### src/rtl/fft16_radix4_top.sv
// Purpose : 16-point complex FFT demo core, two radix-4 stages, fixed point,
//           fed from an internal ROM (x[n] = n, imag = 0) by caller-driven address.
// Latency : all 16 bins appear 2 clocks after the clock that captures address 15.
// Backpressure: none. One capture per clock; outputs hold until the next frame lands.
//
// Ports:
//   clk                  clock, all state on rising edge
//   reset                synchronous active-high reset. Clears buffer, pipeline and outputs.
//   address[3:0]         ROM/buffer index captured this cycle
//   out_re0..out_re15    Re X[K], natural order, DW bits, two's complement
//   out_im0..out_im15    Im X[K], natural order, DW bits, two's complement
//
// Build option: define FFT_STAGE_SCALE_EN to arithmetic-shift each stage result
// right by 2, which gives a total scale of 1/16 and cannot overflow.
// The default build has no scaling and produces raw DFT sums that wrap to DW bits.

module fft16_radix4_top #(
  parameter int DW = 16,  // sample/output width
  parameter int IW = 20,  // internal stage width (DW + 4 guard bits)
  parameter int TW = 16   // twiddle width, Q1.14
) (
  input  logic          clk,
  input  logic          reset,
  input  logic [3:0]    address,
  output logic [DW-1:0] out_re0,
  output logic [DW-1:0] out_re1,
  output logic [DW-1:0] out_re2,
  output logic [DW-1:0] out_re3,
  output logic [DW-1:0] out_re4,
  output logic [DW-1:0] out_re5,
  output logic [DW-1:0] out_re6,
  output logic [DW-1:0] out_re7,
  output logic [DW-1:0] out_re8,
  output logic [DW-1:0] out_re9,
  output logic [DW-1:0] out_re10,
  output logic [DW-1:0] out_re11,
  output logic [DW-1:0] out_re12,
  output logic [DW-1:0] out_re13,
  output logic [DW-1:0] out_re14,
  output logic [DW-1:0] out_re15,
  output logic [DW-1:0] out_im0,
  output logic [DW-1:0] out_im1,
  output logic [DW-1:0] out_im2,
  output logic [DW-1:0] out_im3,
  output logic [DW-1:0] out_im4,
  output logic [DW-1:0] out_im5,
  output logic [DW-1:0] out_im6,
  output logic [DW-1:0] out_im7,
  output logic [DW-1:0] out_im8,
  output logic [DW-1:0] out_im9,
  output logic [DW-1:0] out_im10,
  output logic [DW-1:0] out_im11,
  output logic [DW-1:0] out_im12,
  output logic [DW-1:0] out_im13,
  output logic [DW-1:0] out_im14,
  output logic [DW-1:0] out_im15
);

  // Product width: full IW x TW signed product plus one bit for the sum of two products.
  localparam int PW = IW + TW + 1;

  typedef struct packed {
    logic signed [IW-1:0] re;
    logic signed [IW-1:0] im;
  } cplx_t;

  // Sample ROM: entry n holds the real value n.
  function automatic logic signed [DW-1:0] rom_sample(input logic [3:0] a);
    return DW'({1'b0, a});
  endfunction

  // Radix-4 butterfly, output p of (a, b, c, d):
  //   p=0: a +  b + c +  d
  //   p=1: a - jb - c + jd
  //   p=2: a -  b + c -  d
  //   p=3: a + jb - c - jd
  // -j*(x+jy) = y - jx, j*(x+jy) = -y + jx.
  function automatic cplx_t bfly(input cplx_t a, input cplx_t b, input cplx_t c,
                                 input cplx_t d, input logic [1:0] p);
    cplx_t r;
    case (p)
      2'd0: begin
        r.re = a.re + b.re + c.re + d.re;
        r.im = a.im + b.im + c.im + d.im;
      end
      2'd1: begin
        r.re = a.re + b.im - c.re - d.im;
        r.im = a.im - b.re - c.im + d.re;
      end
      2'd2: begin
        r.re = a.re - b.re + c.re - d.re;
        r.im = a.im - b.im + c.im - d.im;
      end
      default: begin
        r.re = a.re - b.im - c.re + d.im;
        r.im = a.im + b.re - c.im - d.re;
      end
    endcase
    return r;
  endfunction

  // Multiply by W16^k = cos(2*pi*k/16) - j*sin(2*pi*k/16).
  // Quarter-turn twiddles (k = 0, 4, 8, 12) are exact sign/swap operations.
  // The remaining twiddles use Q1.14 constants, and each product sum is rounded half-up.
  function automatic cplx_t twiddle_mul(input cplx_t z, input logic [3:0] k);
    logic signed [TW-1:0] wc;
    logic signed [TW-1:0] ws;
    logic signed [PW-1:0] pr;
    logic signed [PW-1:0] pi;
    cplx_t r;
    wc = '0;
    ws = '0;
    case (k)
      4'd1:    begin wc = TW'(15137);  ws = TW'(6270);   end
      4'd2:    begin wc = TW'(11585);  ws = TW'(11585);  end
      4'd3:    begin wc = TW'(6270);   ws = TW'(15137);  end
      4'd5:    begin wc = TW'(-6270);  ws = TW'(15137);  end
      4'd6:    begin wc = TW'(-11585); ws = TW'(11585);  end
      4'd7:    begin wc = TW'(-15137); ws = TW'(6270);   end
      4'd9:    begin wc = TW'(-15137); ws = TW'(-6270);  end
      4'd10:   begin wc = TW'(-11585); ws = TW'(-11585); end
      4'd11:   begin wc = TW'(-6270);  ws = TW'(-15137); end
      4'd13:   begin wc = TW'(6270);   ws = TW'(-15137); end
      4'd14:   begin wc = TW'(11585);  ws = TW'(-11585); end
      4'd15:   begin wc = TW'(15137);  ws = TW'(-6270);  end
      default: begin wc = '0;          ws = '0;          end
    endcase
    // (zr + j zi)(c - j s) = (zr*c + zi*s) + j(zi*c - zr*s)
    pr = PW'($signed(z.re)) * PW'(wc) + PW'($signed(z.im)) * PW'(ws);
    pi = PW'($signed(z.im)) * PW'(wc) - PW'($signed(z.re)) * PW'(ws);
    case (k)
      4'd0:  r = z;
      4'd4:  begin r.re = z.im;  r.im = -z.re; end  // -j
      4'd8:  begin r.re = -z.re; r.im = -z.im; end  // -1
      4'd12: begin r.re = -z.im; r.im = z.re;  end  // +j
      default: begin
        r.re = IW'((pr + PW'(8192)) >>> 14);
        r.im = IW'((pi + PW'(8192)) >>> 14);
      end
    endcase
    return r;
  endfunction

  // Optional per-stage normalisation.
  function automatic cplx_t stage_scale(input cplx_t z);
`ifdef FFT_STAGE_SCALE_EN
    cplx_t r;
    r.re = $signed(z.re) >>> 2;
    r.im = $signed(z.im) >>> 2;
    return r;
`else
    return z;
`endif
  endfunction

  logic signed [DW-1:0] frame_buf [16];
  logic                 frame_done;   // address 15 was captured last clock
  logic                 s1_vld;       // stage-1 regs hold a fresh frame
  cplx_t                x_in      [16];
  cplx_t                s1_nxt    [16];
  cplx_t                s1_q      [16];  // index 4*n + m
  cplx_t                s2_nxt    [16];  // natural-order bins
  logic    [DW-1:0]     out_re_q  [16];
  logic    [DW-1:0]     out_im_q  [16];

  // Buffer entries extended to the internal width. The imaginary part is always 0.
  always_comb begin
    for (int i = 0; i < 16; i++) begin
      x_in[i].re = IW'(frame_buf[i]);
      x_in[i].im = '0;
    end
  end

  // Stage 1: butterfly n works on (n, n+4, n+8, n+12). Output m is rotated by W16^(n*m).
  always_comb begin
    for (int n = 0; n < 4; n++) begin
      for (int m = 0; m < 4; m++) begin
        s1_nxt[4*n+m] = stage_scale(twiddle_mul(
            bfly(x_in[n], x_in[n+4], x_in[n+8], x_in[n+12], 2'(m)), 4'(n*m)));
      end
    end
  end

  // Stage 2: group m gathers the m-th output of every stage-1 butterfly.
  // Its butterfly output p is bin m + 4p, and writing to that index performs the digit reversal.
  always_comb begin
    for (int m = 0; m < 4; m++) begin
      for (int p = 0; p < 4; p++) begin
        s2_nxt[m+4*p] = stage_scale(bfly(s1_q[m], s1_q[4+m], s1_q[8+m], s1_q[12+m], 2'(p)));
      end
    end
  end

  always_ff @(posedge clk) begin
    if (reset) begin
      frame_done <= 1'b0;
      s1_vld     <= 1'b0;
      for (int i = 0; i < 16; i++) begin
        frame_buf[i] <= '0;
        s1_q[i]      <= '0;
        out_re_q[i]  <= '0;
        out_im_q[i]  <= '0;
      end
    end else begin
      frame_buf[address] <= rom_sample(address);
      frame_done         <= (address == 4'd15);
      s1_vld             <= frame_done;
      // Stage 1 reads the buffer, including the sample captured on the frame_done edge.
      // A capture made on this same edge does not reach stage 1 until the next frame.
      if (frame_done) begin
        for (int i = 0; i < 16; i++) s1_q[i] <= s1_nxt[i];
      end
      // Final truncation to DW bits wraps on overflow.
      if (s1_vld) begin
        for (int i = 0; i < 16; i++) begin
          out_re_q[i] <= DW'(s2_nxt[i].re);
          out_im_q[i] <= DW'(s2_nxt[i].im);
        end
      end
    end
  end

  assign out_re0  = out_re_q[0];
  assign out_re1  = out_re_q[1];
  assign out_re2  = out_re_q[2];
  assign out_re3  = out_re_q[3];
  assign out_re4  = out_re_q[4];
  assign out_re5  = out_re_q[5];
  assign out_re6  = out_re_q[6];
  assign out_re7  = out_re_q[7];
  assign out_re8  = out_re_q[8];
  assign out_re9  = out_re_q[9];
  assign out_re10 = out_re_q[10];
  assign out_re11 = out_re_q[11];
  assign out_re12 = out_re_q[12];
  assign out_re13 = out_re_q[13];
  assign out_re14 = out_re_q[14];
  assign out_re15 = out_re_q[15];
  assign out_im0  = out_im_q[0];
  assign out_im1  = out_im_q[1];
  assign out_im2  = out_im_q[2];
  assign out_im3  = out_im_q[3];
  assign out_im4  = out_im_q[4];
  assign out_im5  = out_im_q[5];
  assign out_im6  = out_im_q[6];
  assign out_im7  = out_im_q[7];
  assign out_im8  = out_im_q[8];
  assign out_im9  = out_im_q[9];
  assign out_im10 = out_im_q[10];
  assign out_im11 = out_im_q[11];
  assign out_im12 = out_im_q[12];
  assign out_im13 = out_im_q[13];
  assign out_im14 = out_im_q[14];
  assign out_im15 = out_im_q[15];

endmodule

### config.mk
export PLATFORM = asap7
export DESIGN_NAME = fft16_radix4_top
export DESIGN_NICKNAME = d
export VERILOG_FILES = /design/src/rtl/fft16_radix4_top.sv
export SDC_FILE = /design/constraint.sdc
export NUM_CORES = 2
export LEC_CHECK = 0
export BUFFER_PORTS_ARGS = -buffer_cell BUFx4_ASAP7_75t_R
export CAP_MARGIN = 20
export CELL_PAD_IN_SITES_DETAIL_PLACEMENT = 0
export CELL_PAD_IN_SITES_GLOBAL_PLACEMENT = 1
export CORE_MARGIN = 2
export CORE_UTILIZATION = 44
export CORNER = TC
export CTS_CLUSTER_SIZE = 10
export DETAILED_ROUTE_END_ITERATION = 8
export GPL_TIMING_DRIVEN = 0
export PLACE_DENSITY = 0.78
export SLEW_MARGIN = 25
export SYNTH_ARGS = -nofsm -noshare
export SYNTH_HDL_FRONTEND = slang
export SYNTH_SLANG_ARGS = --single-unit
### constraint.sdc
# times in ps, capacitances in fF
create_clock -name clk -period 1340 [get_ports clk]
set_input_delay 268 -clock clk [delete_from_list [all_inputs] [get_ports clk]]
set_output_delay 268 -clock clk [all_outputs]
set_load 10 [all_outputs]
==> results.md <==
- First-pass GRT wire length: 40100 µm
- R2r startpoint: frame_buf[1][0]$_SDFFCE_PN0P_
- Final min period: 1318 ps
- RSZ-0062 raised after global routing: true
- Port bufs: 474
- Design Area, Final: 1060 µm²
- Synth warn: 1
- Critical path class: register to register
- Initial drt markers: 1885
- Clk Latency, worst-skew pair: 95 ps
- Crit-path max cell delay: 83 ps
- Core Util, Final: 0.492
- RR Endpoint: s1_q[0][215]$_SDFFCE_PN0P_
- Worst vdd rail ir drop: 3.24 mV
- Setup TNS after final layout: 0 ps
- P_leak: 1060 nW
- Wire per inst: 3.20 µm
- CTS Root Cell: BUFx16f
- Std cell rows: 171
- Pwr Density: 4630 nW/µm²
- CP Launch Type: register
- Register area share after synthesis: 0.185
- Slew @ Worst Pin: 235 ps
- DP HPWL: 23800 µm
- Post-route antenna net violation count: 0
- Cell area after synthesis: 951 µm²
- Most common cell in the netlist: INVx1
- Worst hold path stage count: 1
- Overall Global Routing Usage: 0.129
- GR Layer Usage M4: 0.0395
- Clock-pin transition on the worst setup and hold timing paths: 11 ps
- I/O Pins: 518
- Yosys reg bits: 603
- Starting density of the core: 0.444
- Area leader, netlist: FAx1
- Cts hold-fix bufs: 0
- WHS Endpoint: out_re_q[0][196]$_SDFFCE_PP0P_
- Maximum clock frequency: 759 MHz
- CTS Buf Count: 70
- Hold Startpoint: out_re_q[0][196]$_SDFFCE_PP0P_
- Filler cell count: 10800
- CTS Sinks: 603
- Worst Setup End Kind: register
- Mean Syn Cell Area: 0.124 µm²
- Placed cell area: 1020 µm²
- Critical path's slowest cell: FAx1
- Relative max-transition margin: 0.267
- Worst R2R Setup Slack: 22 ps
- Post-layout nets: 9256
- Syn Inst Count: 7662
- Gr busiest metal: M2
- Final setup violation count: 0
- GRT M3 Usage: 0.270
- Reg area: 176 µm²
- Antenna cell count: 0
- Max Cap Violations: 0
- Vias in the first global route: 61600
- Vias per inst: 7.90
- Via Count: 69400
- Async SR Flop Fraction: 0
- Pin count of the biggest net entering global routing: 17
- Post-route DRC: 0
- Synth top cells by count: INVx1 (1539), FAx1 (909), XNOR2x2 (777)
- Outcome: completed
- CTS tree: built
- Final WL: 28100 µm
- Htree depth: 3
- Share of cells above drive strength 1: 0.421
- Die width: 50.5 µm
- Final GP Congestion: 0.656
- Synth top area cells: FAx1 (20%), DFFHQNx1 (18%), XNOR2x2 (13%)
- Grt total ovfl: 0
- Area Overhead vs Synth: 11.0%
- Clock Tree Buf Depth: 3
- Final period util: 0.984
- Post-synthesis cell type count: 58
- First-pass DRT Iterations: 5
- Main synth FF type: DFFHQNx1
- Crit path top cell by count: FAx1
- Crit-path max FO: 11
- Die area: 2550 µm²
- Area of the multi-input gates: 675 µm²
- Area of the core: 2140 µm²
- Power Total: 4.89 mW
- Fin. max-slew vios: 0
- Clock Skew: 9.25 ps
- GRT M2 Usage: 0.283
- Arr. time, crit path: 1399 ps
- Synth top area share: 0.195
- Final hold vios: 0
- Die Height: 50.5 µm
- R2r worst-path depth: 31
- Worst hold-check path type: register to register
- Critical Path RT: 1421 ps
==> cell families after synthesis <==
logic type	share of synthesized area
compound gates	0.154
xor+xnor	0.175
fa+ha+maj	0.238
buf+inv	0.106
flops	0.185
other cells	0.0000460
simple gates	0.142
==> state kept, by name, summed over array words and instances (netlist names) <==
register / count
frame_done: 1
out_im_q: 202
out_re_q: 211
s1_q: 124
s1_vld: 1
frame_buf: 64
==> through the flow <==
step,hold slack [ps],cells,worst slack [ps]
final,52.0,8782,21.7
after global routing,53.4,8782,-20.3
after CTS,52.6,8775,9.98
after detailed placement,52.3,8674,-180
after global placement,52.1,8603,-229
after floorplan,50.4,7701,-40.4
==> cells in the final DEF, fill, tap and decap left out, types with 184 or more instances in the layout <==
cell,synthesis,routed
XOR2x2,252,252
MAJx2,310,310
DFFHQNx1,603,601
NOR2x1,184,184
AO21x1,322,322
OR2x2,212,212
OA211x2,345,345
BUFx4,0,474
BUFx2,442,463
FAx1,909,909
NAND2x1,451,451
XNOR2x2,777,777
AND2x2,276,276
INVx1,1539,1531
==> per-layer routing <==
layer,wire (µm),vias to the layer above
M6,0,0
M1,-,23300
M3,14000,5252
M5,1240,2
M2,9240,40200
M7,0,-
M4,3610,627
==> area by class of cell <==
cell class / count / share of cell area
buffer: 450 / 0.0314
clock buffer: 81 / 0.0301
clock inverter: 4 / 0.000746
inverter: 1544 / 0.0642
multi-input combinational: 5064 / 0.639
sequential: 603 / 0.167
tap: 428 / 0.0118
tie: 40 / 0.00166
timing repair buffer: 568 / 0.0544
==> worst max path at each step <==
stage,slack [ps],start,cells past startpoint,to
floorplan,-40,frame_buf[3][0]$_SDFFCE_PN0P_,28,s1_q[1][281]$_SDFFCE_PP0P_
global placement,-229,frame_buf[3][0]$_SDFFCE_PN0P_,25,s1_q[1][281]$_SDFFCE_PP0P_
detailed placement,-180,frame_buf[15][0]$_SDFFCE_PN0P_,29,s1_q[1][315]$_SDFFCE_PP0P_
CTS,10,frame_buf[3][0]$_SDFFCE_PN0P_,33,s1_q[1][281]$_SDFFCE_PP0P_
global route,-20,frame_buf[1][0]$_SDFFCE_PN0P_,31,s1_q[0][215]$_SDFFCE_PN0P_
finish,22,frame_buf[1][0]$_SDFFCE_PN0P_,31,s1_q[0][215]$_SDFFCE_PN0P_
==> power breakdown <==
group | switching (mW) | total, mW | internal [mW]
Combinational | 1.74 | 3.52 | 1.78
Clock | 0.239 | 0.776 | 0.537
Sequential | 0.0243 | 0.587 | 0.562
==> worst max-delay path, delay by kind of cell (launching register included) <==
kind,cells,cell delay (ps)
compound gates,7,239
flops,1,64
simple gates,5,124
buf+inv,6,231
xor+xnor,5,208
fa+ha+maj,8,429
==> what timing repair did <==
action,CTS,global route
setup buffers,16,7
setup endpoints to repair,10,6
pin swaps,11,8
gates resized for setup,0,2
No activity file was read; power rests on OpenSTA's default activity.
